[src/rtl/fifo_pkg.sv]
// Shared definitions for the FIFO family: mode encodings, default sizing
// and a constant clog2 helper usable in parameter expressions.
package fifo_pkg;

    localparam int FIFO_STD   = 0;
    localparam int FIFO_FWFT  = 1;

    localparam int DEF_DATA_W = 8;
    localparam int DEF_DEPTH  = 16;

    // Smallest r such that 2**r >= n; returns 0 for n <= 1.
    function automatic int clog2(input int n);
        int r;
        r = 0;
        while ((1 << r) < n) begin
            r = r + 1;
        end
        return r;
    endfunction

endpackage

[src/rtl/fifo_ram_2p.sv]
// Two-port storage array: synchronous write, asynchronous (combinational) read.
// Contents are never reset; the surrounding FIFO only reads valid entries.
module fifo_ram_2p
    import fifo_pkg::*;
#(
    parameter int DATA_W = DEF_DATA_W,
    parameter int DEPTH  = DEF_DEPTH,
    localparam int AW    = clog2(DEPTH)
) (
    input  logic              clk,
    input  logic              we,
    input  logic [AW-1:0]     waddr,
    input  logic [DATA_W-1:0] wdata,
    input  logic [AW-1:0]     raddr,
    output logic [DATA_W-1:0] rdata
);

    logic [DATA_W-1:0] mem [DEPTH];

    // Store the incoming word when the FIFO accepts a write.
    always_ff @(posedge clk) begin
        if (we) begin
            mem[waddr] <= wdata;
        end
    end

    assign rdata = mem[raddr];

endmodule

[src/rtl/sync_fifo_param.sv]
// Single-clock parametrised FIFO. Pointers carry one extra wrap bit so
// full/empty fall out of a pointer compare; occupancy and all flags are
// registered alongside the pointers. Read port is either a registered
// output (standard) or a combinational head-of-queue view (FWFT).
module sync_fifo_param
    import fifo_pkg::*;
#(
    parameter int DATA_W    = DEF_DATA_W,
    parameter int DEPTH     = DEF_DEPTH,
    parameter int AF_THRESH = 14,
    parameter int AE_THRESH = 2,
    parameter int FWFT      = FIFO_STD,
    localparam int AW       = clog2(DEPTH)
) (
    input  logic              clk,
    input  logic              rst_a,
    input  logic              wr_en,
    input  logic [DATA_W-1:0] data_in,
    input  logic              rd_en,
    output logic [DATA_W-1:0] data_out,
    output logic              full,
    output logic              empty,
    output logic              almost_full,
    output logic              almost_empty,
    output logic [AW:0]       count,
    output logic              overflow,
    output logic              underflow
);

    localparam logic [AW:0] PTR_ONE = (AW+1)'(1);
    localparam logic [AW:0] AF_C    = (AW+1)'(AF_THRESH);
    localparam logic [AW:0] AE_C    = (AW+1)'(AE_THRESH);

    // Reject configurations the pointer/flag logic cannot represent.
    if (DEPTH < 2 || (DEPTH & (DEPTH - 1)) != 0) begin : g_bad_depth
        $error("sync_fifo_param: DEPTH=%0d must be a power of two >= 2", DEPTH);
    end
    if (AF_THRESH < 1 || AF_THRESH > DEPTH) begin : g_bad_af
        $error("sync_fifo_param: AF_THRESH=%0d out of range 1..%0d", AF_THRESH, DEPTH);
    end
    if (AE_THRESH < 0 || AE_THRESH > DEPTH - 1) begin : g_bad_ae
        $error("sync_fifo_param: AE_THRESH=%0d out of range 0..%0d", AE_THRESH, DEPTH - 1);
    end
    if (FWFT != FIFO_STD && FWFT != FIFO_FWFT) begin : g_bad_mode
        $error("sync_fifo_param: FWFT=%0d is not a valid read mode", FWFT);
    end

    logic [AW:0]       wr_ptr;
    logic [AW:0]       rd_ptr;
    logic [AW:0]       wr_ptr_nxt;
    logic [AW:0]       rd_ptr_nxt;
    logic [AW:0]       count_nxt;
    logic              wr_acc;
    logic              rd_acc;
    logic [DATA_W-1:0] ram_rdata;

    // Accept decisions use the registered flags, so a full FIFO still
    // frees a slot on a read but drops a same-cycle write.
    always_comb begin
        wr_acc     = wr_en & ~full;
        rd_acc     = rd_en & ~empty;
        wr_ptr_nxt = wr_acc ? wr_ptr + PTR_ONE : wr_ptr;
        rd_ptr_nxt = rd_acc ? rd_ptr + PTR_ONE : rd_ptr;
        case ({wr_acc, rd_acc})
            2'b10:   count_nxt = count + PTR_ONE;
            2'b01:   count_nxt = count - PTR_ONE;
            default: count_nxt = count;
        endcase
    end

    // Pointers, occupancy, status flags and error pulses.
    always_ff @(posedge clk or posedge rst_a) begin
        if (rst_a) begin
            wr_ptr       <= '0;
            rd_ptr       <= '0;
            count        <= '0;
            full         <= 1'b0;
            empty        <= 1'b1;
            almost_full  <= 1'b0;
            almost_empty <= 1'b1;
            overflow     <= 1'b0;
            underflow    <= 1'b0;
        end else begin
            wr_ptr       <= wr_ptr_nxt;
            rd_ptr       <= rd_ptr_nxt;
            count        <= count_nxt;
            full         <= (wr_ptr_nxt[AW] != rd_ptr_nxt[AW]) &&
                            (wr_ptr_nxt[AW-1:0] == rd_ptr_nxt[AW-1:0]);
            empty        <= (wr_ptr_nxt == rd_ptr_nxt);
            almost_full  <= (count_nxt >= AF_C);
            almost_empty <= (count_nxt <= AE_C);
            overflow     <= wr_en & full;
            underflow    <= rd_en & empty;
        end
    end

    fifo_ram_2p #(
        .DATA_W (DATA_W),
        .DEPTH  (DEPTH)
    ) u_ram (
        .clk   (clk),
        .we    (wr_acc),
        .waddr (wr_ptr[AW-1:0]),
        .wdata (data_in),
        .raddr (rd_ptr[AW-1:0]),
        .rdata (ram_rdata)
    );

    if (FWFT == FIFO_FWFT) begin : g_fwft
        // Head word is visible as soon as the entry exists; zero while empty.
        assign data_out = empty ? '0 : ram_rdata;
    end else begin : g_std
        logic [DATA_W-1:0] dout_q;

        // Capture the head word on each accepted read; hold otherwise.
        always_ff @(posedge clk or posedge rst_a) begin
            if (rst_a) begin
                dout_q <= '0;
            end else if (rd_acc) begin
                dout_q <= ram_rdata;
            end
        end

        assign data_out = dout_q;
    end

endmodule

[config.mk]
export PLATFORM = ihp-sg13g2
export DESIGN_NAME = sync_fifo_param
export DESIGN_NICKNAME = d
export VERILOG_FILES = /design/src/rtl/fifo_pkg.sv /design/src/rtl/fifo_ram_2p.sv /design/src/rtl/sync_fifo_param.sv
export SDC_FILE = /design/constraint.sdc
export NUM_CORES = 1
export LEC_CHECK = 0
export ABC_CLOCK_PERIOD_IN_PS = 1300
export BUFFER_PORTS_ARGS = -buffer_cell sg13g2_buf_2
export CAP_MARGIN = 40
export CORE_MARGIN = 25
export CORE_UTILIZATION = 48
export CTS_CLUSTER_SIZE = 8
export DETAILED_ROUTE_END_ITERATION = 8
export PLACE_DENSITY = 0.7
export SLEW_MARGIN = 20
export SYNTH_ARGS = -nofsm -noshare
export SYNTH_HDL_FRONTEND = slang
export SYNTH_SLANG_ARGS = --single-unit
[constraint.sdc]
create_clock -name clk -period 1.3 [get_ports clk]
set_input_delay 0.13 -clock clk [delete_from_list [all_inputs] [get_ports clk]]
set_output_delay 0.13 -clock clk [all_outputs]
set_load 0.01 [all_outputs]
# After elaboration in Yosys (flattened, before gate mapping)
# Memories as Yosys holds them, arrays and structs flattened. A register that Yosys moved wholly into a read port is not among the register bits.
# Cells that the tools add are included.
# totals
reg_bits,21
mem_bits_rw,128
inputBits,12
out_inout_bits,19
word_cells,33
mem_count,1
# op_classes
n_addsub,4
magnitude_cmp,2
eq_ne,5
mux,5
bitwise_logic,6
reduce_logical,1
# memory_table
memory,words,word_bits,read_ports,rd_ports_with_merged_regs,wr,line,rtl
u_ram.mem,16,8,1,1,1,fifo_ram_2p.sv:18,logic [DATA_W-1:0] mem [DEPTH];
# ops
cell,n
$add A5 B1 Y5 const B,3
$mux W5,2
$pmux W5 S2,1
$eq A5 B5 Y1,1
$ge A5 B4 Y1 const B,1
$le A5 B2 Y1 const B,1
$sub A5 B1 Y5 const B,1
$and A1 B1 Y1,4
$eq A4 B4 Y1,1
$eq A2 B1 Y1 const B,1
$eq A2 B2 Y1 const B,1
$mux W1,2
$not A1 Y1,2
$logic_and A1 B1 Y1,1
$ne A1 B1 Y1,1

# Logic depth before layout (Yosys ltp)
# Gate-level depths: netlist of the first run.
# logic_depth
depth_word,5
ltp_mapped,7
ltp_nobuf,5

# By module
# A second synthesis of the first run with hierarchy kept.
# hier_totals
cells_unflattened,506
hier_area_um2,13411.3
# by_module_without_submodules
module,n_inst,cells_per_inst,area_each_um2,seq_area_each_um2
fifo_ram_2p,1,386,10922.1,6270.6
sync_fifo_param,1,120,2489.2,1420.7

# Worst setup path after synthesis of the first run
# OpenSTA, ideal clock, no wires.
# synth_path
kind,register to register
startpoint,reg wr_ptr[0]
endpoint,reg empty
setup_ns,0.124
arrival_time_ns,1.070
required_time_ns,1.176
setup_slack_ns,0.106
path_stages_with_launch,8
n_path_buf,2
synth_period_minus_slack_ns,1.194
path_cell_list,dfrbpq_1 -> buf_8 -> nand3b_1 -> nor3_2 -> buf_8 -> xor2_1 -> xor2_1 -> or4_1
# synth_between
elab_chain_cells,3
# synth_lines
element,line,rtl
from (decl),sync_fifo_param.sv:48,logic [AW:0] wr_ptr;
from (signal assigned),sync_fifo_param.sv:84,wr_ptr <= wr_ptr_nxt;
$add A5 B1 Y5,sync_fifo_param.sv:62,wr_ptr_nxt = wr_acc ? wr_ptr + PTR_ONE : wr_ptr;
$mux W5,sync_fifo_param.sv:62,
net wr_ptr_nxt[4],sync_fifo_param.sv:50,logic [AW:0] wr_ptr_nxt;
$eq A5 B5 Y1,sync_fifo_param.sv:89,empty <= (wr_ptr_nxt == rd_ptr_nxt);
to (signal assigned),sync_fifo_param.sv:89,
to (decl),sync_fifo_param.sv:22,"output logic empty,"
# The timed path passes the listed nets, and every way through them passes these cells.

# Worst setup path in the final report of the first run
# layout_path
startpoint,in wr_en
endpoint,reg almost_full
# layout_between
elab_chain_cells,4
word_cells_on_any_way,5
cone_classes,order compare (1); eq/ne (2); mux (1); bitwise (1)
# layout_lines
element,line,rtl
from (decl),sync_fifo_param.sv:17,"input logic wr_en,"
$and A1 B1 Y1 (*),sync_fifo_param.sv:60,wr_acc = wr_en & ~full;
$eq A2 B1 Y1 or $eq A2 B2 Y1 (tied branches),sync_fifo_param.sv:64,"case ({wr_acc, rd_acc})"
$pmux W5 S2 (*),sync_fifo_param.sv:64,
$ge A5 B4 Y1 (*),sync_fifo_param.sv:90,almost_full <= (count_nxt >= AF_C);
to (signal assigned),sync_fifo_param.sv:90,
to (decl),sync_fifo_param.sv:23,"output logic almost_full,"
# Every way passes the cells marked *; elsewhere a longest branch is shown, timed or not.

==> results summary, run 1 <==
The clock-pin slew reported for the worst setup and hold paths after clock tree synthesis is 20 ps. The worst ir drop on vdd came out at 16.71 mV. The number of antenna violations at the first check in global routing came out at 0. The first-iteration detailed-routing DRC count came out at 160. The total power divided by cell area is 1285 nW/µm².

The CTS buffer count is 49. For this run, the total global-route usage over all layers was measured as 6.447%. The category of the most critical setup path is in -> reg. The delay contributed by the slowest stage of the critical path is 350 ps. The worst flop-to-flop path startpoint is full$_DFF_PP0_.

The switching share of total power came out at 21.17%. The required time reported for the critical path endpoint came out at 1550 ps. The critical path launch point type is an input pin. The final hold violation count came out at 0.

The via count is 4469. The wire-length estimate of the detail-placed layout is 15.93 mm. The full die area came out at 47230 µm². At the end of routability-driven placement, the weighted congestion stood at 0.4902.

Counting along the longest clock path gives a buffer depth of 3. Setup repair after global routing left no endpoint under its margin. The total wirelength of the detailed-routed design is 22.26 mm.

The clock share of power is 24.9%. The synthesized netlist contains 33 unique library cells. The cell area after technology mapping is 13440 µm². The horizontal die dimension came out at 217.3 µm. The sequential power share came out at 49.8%. Once the floorplan was initialized, standard cells occupied 49.63% of the core.

The number of sinks handled by clock tree synthesis came out at 157. Clock tree synthesis selected as its root buffer the cell buf_8. The clock period minus worst slack came out at 1255 ps.

The final clock period utilization by the worst path is 96.55%. The average via count per standard cell is 5.935. Global routing finished with a remaining overflow of 0. The checks that failed: max-fanout violations. In this run the count of I/O pins placed on the die edge is 31. The maximum fanout along the worst path came out at 8. The global-route wire length before repair came out at 35.09 mm. The final layout contains 764 nets.

The worst hold path belongs to the class in -> async. Across the run, the number of max-cap violations was 0. Clock latency on the worst-skew pair, taken at its later pin, is 370 ps. The floorplan row count came out at 43. The worst slew slack as a fraction of its limit is 88.80%. The final worst clock skew is 8.002 ps.

The number of max-fanout violations in the final report is 1. The mean routed wirelength per cell is 29.57 µm. The run finished, with violations left.

The internal power of the cells came out at 16680 µW. The die extent in y is 217.3 µm. Synthesis produced a netlist whose cell count is 525. The pin count of the biggest net entering global routing came out at 17. The core region is 27070 µm².

The share of post-route cells with drive strength above 1 came out at 15.67%. The maximum level of the CTS H-tree came out at 5. The number of global-route vias before repair is 4909.

The cell type of the slowest stage on the worst timing path is dlygate4sd3_1. The number of remaining DRC errors is 0. The net switching power came out at 4479 µW. The worst path meets setup with 44.85 ps of slack. The cell leakage power is 0.7953 µW. The CTS tree is built. The number of setup violations in the final report is 0.

The arrival time at the worst endpoint came out at 1510 ps. After layout, the design draws a total of 21160 µW. The count of nets left with antenna violations once routing finished came out at 0.

The endpoint identified for the worst register-to-register timing path is almost_full$_DFF_PP0_. The sequential area share after synthesis came out at 57.24%. The signal on the critical path passes through dlygate4sd3_1 -> buf_2 -> nor2b_1 -> buf_4 -> buf_1 -> and3_1 -> or3_1 -> and4_1 -> a21o_1. The worst setup path is captured at a flop.

The accumulated negative setup slack is 0 ps. Combinational logic burns 25.3% of the power. The number of iterations in the first detailed-routing pass came out at 4. In this run the register-to-register setup slack is 70 ps.

The transition time at the pin with the least slew margin came out at 280.9 ps. The count of yosys warnings during synthesis came out at 1. The count of buffers added on input and output ports is 30. The most critical setup path has its startpoint at wr_en. 0 antenna diodes ended up in the layout. The count of cells along the worst register-to-register path is 7. The final-layout fill cell count is 1269. Compared with the post-synthesis result, the final layout area differs by 22.55%. The flip-flop and latch count after synthesis came out at 157. The number of max-slew violations in the final report was 0. The highest attainable clock frequency is 0.7967 GHz. The setup slack at placement is 49.66 ps. The number of tap instances came out at 0.

The mean area per synthesized cell came out at 25.60 µm².
==> final cells by class <==
class	instances	area (µm²)	share of cell area, %
clock inverters	3	16.33	0.09916
inverters	7	38.10	0.2314
clock buffers	49	1504	9.134
repair buffers	104	1109	6.732
flip-flops and latches	157	7691	46.71
tie cells	128	929.0	5.641
multi-input cells	305	5180	31.46
==> cell families after synthesis <==
| logic type | count (synthesis) | share of synthesized area [%] |
|---|---|---|
| other | 1 | 0.05401 |
| muxes | 177 | 28.76 |
| and+or+nand+nor | 87 | 5.928 |
| xor gates and xnor gates | 17 | 1.836 |
| AOI/OAI and AO/OA | 24 | 1.915 |
| DFF | 157 | 57.24 |
| buffers and inverters | 62 | 4.267 |
==> how the worst max path moves through the flow <==
stage / to / slack, ps / cells after the start
after detailed placement: almost_full$_DFF_PP0_ / 50 / 7
after global placement: data_out[6]$_DFFE_PP0P_ / 70 / 6
final: almost_full$_DFF_PP0_ / 40 / 9
after floorplan: empty$_DFF_PP1_ / 110 / 7
after CTS: data_out[3]$_DFFE_PP0P_ / 40 / 6
after global routing: data_out[2]$_DFFE_PP0P_ / 10 / 6
==> critical path, delay by kind of cell <==
family | cells | cell delay (ps)
simple gates | 4 | 550
compound gates | 1 | 110
buf+inv | 4 | 700
==> layout by cell type (no fill, tap or decap), types with 3 or more instances in the layout <==
cell type / netlist / layout
buf_4: 3 / 13
and3_1: 4 / 4
dfrbpq_1: 157 / 157
nand2b_1: 4 / 4
and2_1: 12 / 12
buf_1: 29 / 40
mux2_1: 137 / 137
nand2_1: 18 / 18
dlygate4sd3_1: 0 / 7
and4_1: 3 / 3
a21o_1: 3 / 3
mux4_1: 32 / 32
buf_16: 0 / 16
buf_2: 18 / 36
inv_1: 7 / 10
buf_8: 5 / 41
nor2_1: 17 / 16
a22oi_1: 10 / 10
tiehi: 1 / 128
xnor2_1: 10 / 10
mux2_2: 8 / 8
nor3_1: 4 / 4
nor2b_1: 11 / 11
nor4_1: 5 / 4
o21ai_1: 7 / 7
xor2_1: 7 / 7
==> metrics by stage <==
stage | utilization [%] | instance area [µm²] | hold slack (ps) | cells
6_report | 60.83 | 16470 | 145.3 | 753
3_3_place_gp | 54.57 | 14770 | 305.0 | 692
2_1_floorplan | - | 14360 | 216.5 | 652
4_1_cts | 60.61 | 16410 | 113.4 | 751
5_1_grt | 60.83 | 16470 | 136.4 | 753
3_5_place_dp | 54.57 | 14770 | 299.6 | 692
==> routing by layer <==
| metal | vias up | wire length, µm | share of wire [%] | track usage (%) |
|---|---|---|---|---|
| Metal1 | 2366 | - | - | - |
| Metal2 | 2049 | 11850 | 53 | 15.60 |
| Metal3 | 52 | 10130 | 45 | 10.68 |
| Metal4 | 2 | 278 | 1.2 | 0 |
| Metal5 | - | 7 | 0.031 | 0 |
==> flip-flops by register name, summed over array words and instances (netlist names) <==
name	count
u_ram.mem	128
data_out	8
count	5
rd_ptr	5
wr_ptr	5
almost_empty	1
almost_full	1
empty	1
full	1
overflow	1
underflow	1
==> repair_timing <==
action	4_1_cts	5_1_grt
setup buffers	0	2
setup endpoints to repair	0	46
hold buffers	7	0
hold endpoints to repair	11	0
resized for setup	0	6
==> cell usage after synthesis <==
| library cell | instances | area share, % |
|---|---|---|
| nand3b_1 | 2 | 0.19 |
| xnor2_1 | 10 | 1.1 |
| a221oi_1 | 2 | 0.22 |
| nand2_2 | 1 | 0.081 |
| xor2_1 | 7 | 0.76 |
| mux4_1 | 32 | 9.1 |
| mux2_2 | 8 | 1.2 |
| o21ai_1 | 7 | 0.47 |
| a22oi_1 | 10 | 0.81 |
| and3_1 | 4 | 0.38 |
| nand4_1 | 1 | 0.081 |
| nor4_1 | 5 | 0.41 |
| nand2b_1 | 4 | 0.27 |
| nor2b_1 | 11 | 0.74 |
| nor3_1 | 4 | 0.27 |
| a21oi_1 | 2 | 0.14 |
| buf_8 | 5 | 0.88 |
| tiehi | 1 | 0.054 |
| or3_1 | 2 | 0.19 |
| nand2_1 | 18 | 0.97 |
| and4_1 | 3 | 0.32 |
| nor2_1 | 17 | 0.92 |
| and2_1 | 12 | 0.81 |
| buf_1 | 29 | 1.6 |
| buf_2 | 18 | 1.2 |
| mux2_1 | 137 | 18 |
| inv_1 | 7 | 0.28 |
| or4_1 | 1 | 0.11 |
| a21o_1 | 3 | 0.28 |
| buf_4 | 3 | 0.32 |
| nand3_1 | 1 | 0.068 |
| nor3_2 | 1 | 0.12 |
| dfrbpq_1 | 157 | 57 |
==> power by group through the flow <==
stage               logic, µW  registers, µW  clock network [µW]
CTS                      5340          10600                5300
global route             5770          10700                5530
detailed placement       5260          10600                   0
global placement         5180          10500                   0
finish                   5350          10500                5260
floorplan                4360          10200                   0
Note: power is estimated with default switching activity, not from simulation.
==> run 2: changes to the inputs <==
CORE_ASPECT_RATIO = 0.8   (was default)
==> results summary, run 2 (synthesized netlist as in run 1, its figures left out) <==
The number of remaining DRC errors came out at 0. The CTS tree is built. The worst hold path startpoint is data_in[1]. The mean routed wirelength per cell is 30.62 µm.

The cell type of the slowest stage on the worst timing path is dfrbpq_1. The remaining global-route overflow came out at 0. Summing over every cut layer, the via total after detailed routing is 4502. The setup slack after layout came out at 47.28 ps.

The flow ran to the end, but the final reports show violations. The number of max-slew violations in the final report is 0. Summed over all cells, the static leakage comes to 0.8192 µW. The number of buffers and inverters on the critical path is 1.

The transition time at the pin with the least slew margin is 273.4 ps. The horizontal die dimension came out at 237.1 µm. The number of nets in the finished design came out at 769. The register with the highest flop count is u_ram.mem. The worst slew slack as a fraction of its limit is 89.10%.

For this run, the top clock speed supported by timing is 0.7983 GHz. The full die area came out at 47330 µm². Setup repair after global routing could not meet its margin everywhere. The area added between synthesis and finish came out at 22.98%. In the layout the commonest cells are 157 x dfrbpq_1, 137 x mux2_1, 128 x tiehi, 42 x buf_1, 41 x buf_2. The maximum clock insertion buffer count came out at 3. The post-route antenna net violation count is 0. The accumulated negative setup slack came out at 0 ps. The number of global-route vias before repair is 5001.

The worst register-to-register path begins at rd_ptr[0]$_DFF_PP0_. Walking the worst path, the cells encountered are buf_1 -> nand4_1 -> a21oi_1 -> and2_1 -> nor4_2 -> or4_1. Between clock sinks in the finished design, the worst skew comes to 4.794 ps. The clock latency on the worst-skew pair came out at 360 ps. The number of diodes came out at 0. The root buffer cell chosen for the clock tree is buf_8.

The arrival time at the worst endpoint came out at 1490 ps. The checks that failed: max-fanout violations. The source of the critical timing path is rd_ptr[0]$_DFF_PP0_. The max-capacitance violation count came out at 0.

In this design, the stage delay of the slowest critical-path cell is 250 ps. The clock net in this run drives a total of 157 sinks. The setup slack at placement came out at -28.89 ps. In this run the core area contains 39 standard-cell rows. Leaving out fill and tap cells, the most frequent cell in the layout is dfrbpq_1. The average via count per standard cell came out at 5.939. The number of max-fanout violations in the final report came out at 1.

Routability-driven placement finished with a final weighted congestion of 0.4864. Global routing consumed, over all layers together, 6.606% of the routing resources. The required time reported for the critical path endpoint is 1540 ps.

For this configuration, the core starts out at a cell density of 48.94%. The die is 199.7 µm tall. The CTS buffer count is 49. The worst setup path is captured at a flop.

The number of iterations in the first detailed-routing pass is 4. Power spread over the standard cell area amounts to 1284 nW/µm². Pin placement for this block handled 31 I/O pins. The number of antenna violations at the first check in global routing came to 0. The path class of the lowest-slack min-delay path is in -> reg.

The first-iteration detailed-routing DRC count is 182. The share of post-route cells with drive strength above 1 is 16.62%. The pin count of the biggest net entering global routing is 17. After layout, the minimum clock period comes to 1253 ps.

The global-route wire length before repair is 35.61 mm. The final clock period utilization by the worst path came out at 96.36%. The category of the most critical setup path is reg -> reg. The final layout contains routed wiring with a total length of 23.21 mm.

The placed wire-length estimate is 16.50 mm. The final hold violation count came to 0. The critical path launch point type is a flop. The flip-flop count of the largest register, all copies and words added is 128.

The worst ir drop on vdd came out at 22.13 mV. After floorplanning, the core was sized to cover 27460 µm². The clock tree synthesis step divided the H-tree into 5 levels. The number of tap instances is 0.

The number of setup violations in the final report came out at 0. The maximum fanout along the worst path is 5. Among cell families on the critical path, the largest total delay comes from simple AND/OR/NAND/NOR gates. The count of input and output buffers is 30. The clock-pin slew reported for the worst setup and hold paths after clock tree synthesis is 30 ps.
-- run 2: cell types whose count changed in the layout (fill, tap and decap cells not counted), moves of 2 or more --
cell and change:
buf_1 +2, buf_2 +5, nor4_1 -2, nor4_2 +2
-- run 2: final cells by class --
type,count,area [µm²]
clock buffers,49,1504
repair buffers,109,1130
clock inverters,3,16.33
flip-flops and latches,157,7691
fillers,1274,10930
inverters,7,38.10
tie cells,128,929.0
multi-input cells,305,5216
-- run 2: worst paths after layout --
kind	endpoint	depth (start not counted)	slack [ps]
worst max-delay path	empty$_DFF_PP1_	6	50
worst min-delay path	u_ram.mem[12][1]$_DFFE_PP_	2	30
worst max register to register	empty$_DFF_PP1_	6	50
worst min register to register	underflow$_DFF_PP0_	1	310
max in group asynchronous	empty$_DFF_PP1_	3	810
min in group asynchronous	rd_ptr[4]$_DFF_PP0_	2	210
-- run 2: worst register-to-register path: stages, from the launching register on --
cell and delay, ps:
dfrbpq_1 250, buf_1 160, nand4_1 160, a21oi_1 170, and2_1 130, nor4_2 50, or4_1 210
-- run 2: timing repair --
action / 4_1_cts / 5_1_grt
gates resized for setup: 1 / 8
setup buffers: 0 / 1
hold buffers: 6 / 1
hold endpoints to repair: 9 / 2
pin swaps: 0 / 1
gates cloned: 0 / 0
endpoints found under the setup margin: 1 / 73
-- run 2: report_power, final --
group,total [µW],internal [µW],switching (µW)
combinational,5360,3370,1990
clock,5270,3650,1620
sequential,10600,9660,916
total,21200,16700,4520
-- run 2: through the flow --
step | instance area [µm²] | hold WS (ps) | util, % | total power, µW | std cells
2_1_floorplan | 14360 | 216.5 | - | 14580 | 652
3_3_place_gp | 14810 | 300.6 | 53.96 | 15710 | 698
3_5_place_dp | 14810 | 307.5 | 53.96 | 15900 | 698
4_1_cts | 16430 | 1.123 | 59.86 | 21220 | 756
5_1_grt | 16530 | 20.01 | 60.19 | 22040 | 758
6_report | 16530 | 27.27 | 60.19 | 21210 | 758
-- run 2: layer usage --
layer / GRT usage, % / wire, µm / vias up / part of all wire (%)
Metal4: 0.03717 / 337 / 2 / 1.5
Metal1: - / - / 2376 / -
Metal3: 11.23 / 10680 / 63 / 46
Metal5: 0 / 26 / - / 0.11
Metal2: 15.59 / 12170 / 2061 / 52
==> run 3: changes to the inputs <==
ABC_AREA = 1   (was default)
==> results summary, run 3 <==
The design received a total of 0 well taps at floorplan. Per report_power, the combinational group accounts for 25.3% of the total. The slowest stage of the critical path belongs to the cell dfrbpq_1.

Using the TritonRoute via totals, the vias-per-cell ratio works out to 5.605. The number of remaining DRC errors came out at 0. The number of setup violations in the final report is 0. STA classifies the critical path startpoint as a flop. The flow ran to the end, but the final reports show violations. The final clock period utilization by the worst path is 92.44%. The clock period minus worst slack is 1202 ps. The final estimated routing congestion in global placement is 0.4543. The cell leakage power came out at 0.7191 µW. The cell sitting at the root of the clock tree is a buf_8.

Summing the areas of all compound-gate instances in the mapped netlist gives 12.52% of the synthesized area. The Metal4 capacity usage during global routing is 0.02812%. STA classifies the critical path endpoint as a flop. The global-route wire length before repair came out at 41.38 mm. Of the total synthesized cell area, the portion taken by XOR and XNOR cells is 1.645%.

The area after detailed placement came out at 14880 µm². The sequential area share after synthesis is 58.13%. In this run the number of cells on the critical path is 9. OpenSTA, run right after detailed placement, puts the worst setup slack at -60.84 ps. The total wirelength of the detailed-routed design came out at 26.41 mm. The design area came out at 16630 µm².

The remaining global-route overflow came out at 0. Averaged over all synthesized cells, the footprint is 16.28 µm². The area added between synthesis and finish is 25.64%. Summed over all nets, wire length on Metal3 after detailed routing comes to 12.08 mm. The internal power of the cells is 15380 µW.

The number of max-slew violations in the final report came out at 0. The library cell used most frequently in the layout, excluding fill and tap cells, is nand2_1. At the later pin of the worst-skew pair, clock insertion delay measures 380 ps. The combined flip-flop and latch cell area is 7693 µm². The die covers 46770 µm². The most common cell in the synthesized netlist is nand2_1. The placed wire-length estimate is 19.46 mm. The final hold violation count came to 0. The number of diodes is 0. The initial cell density of the core is 49.85%. The most congested layer reported by global routing is Metal2.

The flip-flop count of the largest register, all copies and words added came out at 128. The first routing iteration left 304 violations. The path class of the tightest hold or removal check is in -> reg. The number of antenna violations at the first check in global routing is 0.

Entering global routing, the biggest net connects 17 pins. The most numerous cell type found on the critical path is nand3_1. Ranked by total cell area, the synthesized netlist is headed by dfrbpq_1 58%, nand2_1 10%, o21ai_1 8.8%. The layout has 1383 filler cells. Port buffering added 30 buffers. The synthesized-area fraction occupied by and/or/nand/nor cells came out at 23.04%. The required time reported for the critical path endpoint came out at 1560 ps.

On the worst path, the slowest cell contributes a delay of 200 ps. The critical path goes through inv_1 -> buf_1 -> buf_2 -> buf_1 -> nand3_1 -> nand3_1 -> nand3_1 -> a21oi_1 -> a21o_1. For this run, the number of Yosys warnings is 1. The number of nets in the finished design is 1097. The critical path is of the reg -> reg type.

Dividing the detail-routed wire length by the instance count gives 24.32 µm. The maximum fanout along the worst path came out at 8. In the final timing run, aggregate negative setup slack is 0 ps. In this run the register-to-register setup slack is 100 ps.

In the layout the commonest cells are 181 x nand2_1, 156 x dfrbpq_1, 129 x o21ai_1, 128 x tiehi, 88 x nand3_1. The multi-input combinational cells in the finished layout cover a total of 4951 µm². The routed length on Metal2 came out at 13.33 mm. The global-route track usage on Metal2 is 18.14%. The count of cells along the worst register-to-register path is 9. The transition time at the pin with the least slew margin is 238.7 ps. The via count is 6087.

The post-route antenna net violation count is 0. The end of the worst register-to-register path is data_out[4]$_DFFE_PP0P_. Before antenna repair, the detailed router went through 4 iterations.

The highest attainable clock frequency came out at 0.8322 GHz. The clock share of power came out at 25.3%. The floorplan has 38 rows. By area, the combinational part of the netlist is dominated by simple AND/OR/NAND/NOR gates. The CTS buffer count came out at 49. The switching share of total power came out at 26.16%.

The sum of Metal4 wire segment lengths after detailed routing came out at 998 µm. The arrival time at the worst endpoint is 1460 ps. Counting every instance in the synthesized netlist gives 813. In the synthesized netlist the dominant register cell turns out to be dfrbpq_1. The core area came out at 26540 µm². The register with the highest flop count is u_ram.mem.

The number of max-fanout violations in the final report is 1. The multiplexer share of the synthesized area is 0%. The total power divided by cell area is 1253 nW/µm².

The worst path buffer plus inverter count came out at 4. The sequential power share came out at 49.4%. The worst flop-to-flop path startpoint is rd_ptr[1]$_DFF_PP0_. The cell family contributing the most delay on the critical path is buffers and inverters. The share of post-route cells with drive strength above 1 came out at 12.52%. Summed over all nets, the switching power comes to 5449 µW. The worst slew slack as a fraction of its limit came out at 90.48%. In this run the worst setup path terminates at data_out[4]$_DFFE_PP0P_.

The number of distinct library cell variants in the gate-level netlist after synthesis is 25. The cell area after technology mapping is 13230 µm². The number of sinks handled by clock tree synthesis is 157. The number of global-route vias before repair is 6226. The die extent in y is 198.5 µm. The max-capacitance violation count came out at 0. The number of top-level design ports came out at 31. Across the routed clock network, the largest skew measured is 14.36 ps.

The worst ir drop on vdd is 19.44 mV. Measured along the x axis, the die boundary spans 235.6 µm. After synthesis, the largest area contributor takes up 58.13% of total cell area. The clock-pin slew reported for the worst setup and hold paths after clock tree synthesis is 20 ps.

The fraction of Metal3 tracks used by global routing is 13.08%. The maximum level of the CTS H-tree came out at 5. The share of the core filled with cells in the final layout is 62.63%. The CTS tree is built.

The checks that failed: max-fanout violations. Setup repair after global routing could not meet its margin everywhere. The global router's overall resource usage is 7.689%. The flip-flop and latch count after synthesis came out at 157. The maximum clock insertion buffer count is 3.

The setup slack after layout is 98.32 ps. Tracing the worst setup path back leads to its startpoint at rd_ptr[1]$_DFF_PP0_. After synthesis, the most frequently instantiated cells are 185 x nand2_1, 157 x dfrbpq_1, 129 x o21ai_1. The cell taking the most area after synthesis is dfrbpq_1.
-- run 3: cell types whose count changed after synthesis, moves of 22 or more --
cell / change
o21ai_1: +122
inv_1: +22
mux4_1: -32
nand2_1: +167
a21oi_1: +32
mux2_1: -137
nand2b_1: +57
nand3_1: +87
-- run 3: metrics by stage --
stage                     power [µW]  hold WS [ps]  std cells
after floorplan                13530         209.4        940
after global placement         15280         243.1       1018
after detailed placement       15420         258.0       1018
after CTS                      20760         33.04       1075
after global routing           21930         38.13       1086
final                          20830         50.84       1086
-- run 3: worst min path at each step --
stage,startpoint,to,slack (ps),depth (start not counted)
2_1_floorplan,wr_en,overflow$_DFF_PP0_,210,2
3_5_place_dp,empty$_DFF_PP1_,underflow$_DFF_PP0_,260,1
4_1_cts,data_in[4],u_ram.mem[5][4]$_DFFE_PP_,30,3
5_1_grt,data_in[3],u_ram.mem[5][3]$_DFFE_PP_,40,3
6_report,data_in[2],u_ram.mem[1][2]$_DFFE_PP_,50,3
3_3_place_gp,empty$_DFF_PP1_,underflow$_DFF_PP0_,240,1
-- run 3: metal layers --
metal   vias up  part of all wire [%]
Metal5        -                 0.027
Metal2     2732                    50
Metal1     3231                     -
Metal3      122                    46
Metal4        2                   3.8
-- run 3: area by class of cell --
class / count / share of cell area (%)
clock buffers: 49 / 9.047
clock inverters: 3 / 0.09822
inverters: 32 / 1.102
multi-input cells: 567 / 29.78
flip-flops and latches: 157 / 46.27
tie cells: 128 / 5.588
repair buffers: 150 / 8.109
-- run 3: worst register-to-register path: cells and delay by family, from the launching register on --
| family | cells | stage delay [ps] |
|---|---|---|
| buf+inv | 4 | 420 |
| flops | 1 | 200 |
| compound gates | 2 | 180 |
| simple gates | 3 | 300 |
-- run 3: cells by family after synthesis --
kind of cell / Yosys count
buffers and inverters: 88
flip-flops: 157
other: 1
AO/OA/AOI/OAI: 178
XOR/XNOR: 15
AND/OR/NAND/NOR: 374
-- run 3: timing repair --
item,in CTS,in global routing
setup buffers,0,11
hold buffers,5,0
endpoints found under the hold margin,8,0
pin swaps,0,6
endpoints found under the setup margin,5,32
gates resized for setup,2,12
-- run 3: power by group through the flow --
stage               Sequential, µW  Clock, µW  Combinational, µW
floorplan                    10100          0               3470
global placement             10300          0               4970
detailed placement           10300          0               5090
CTS                          10300       5320               5150
global route                 10500       5530               5930
finish                       10300       5270               5260
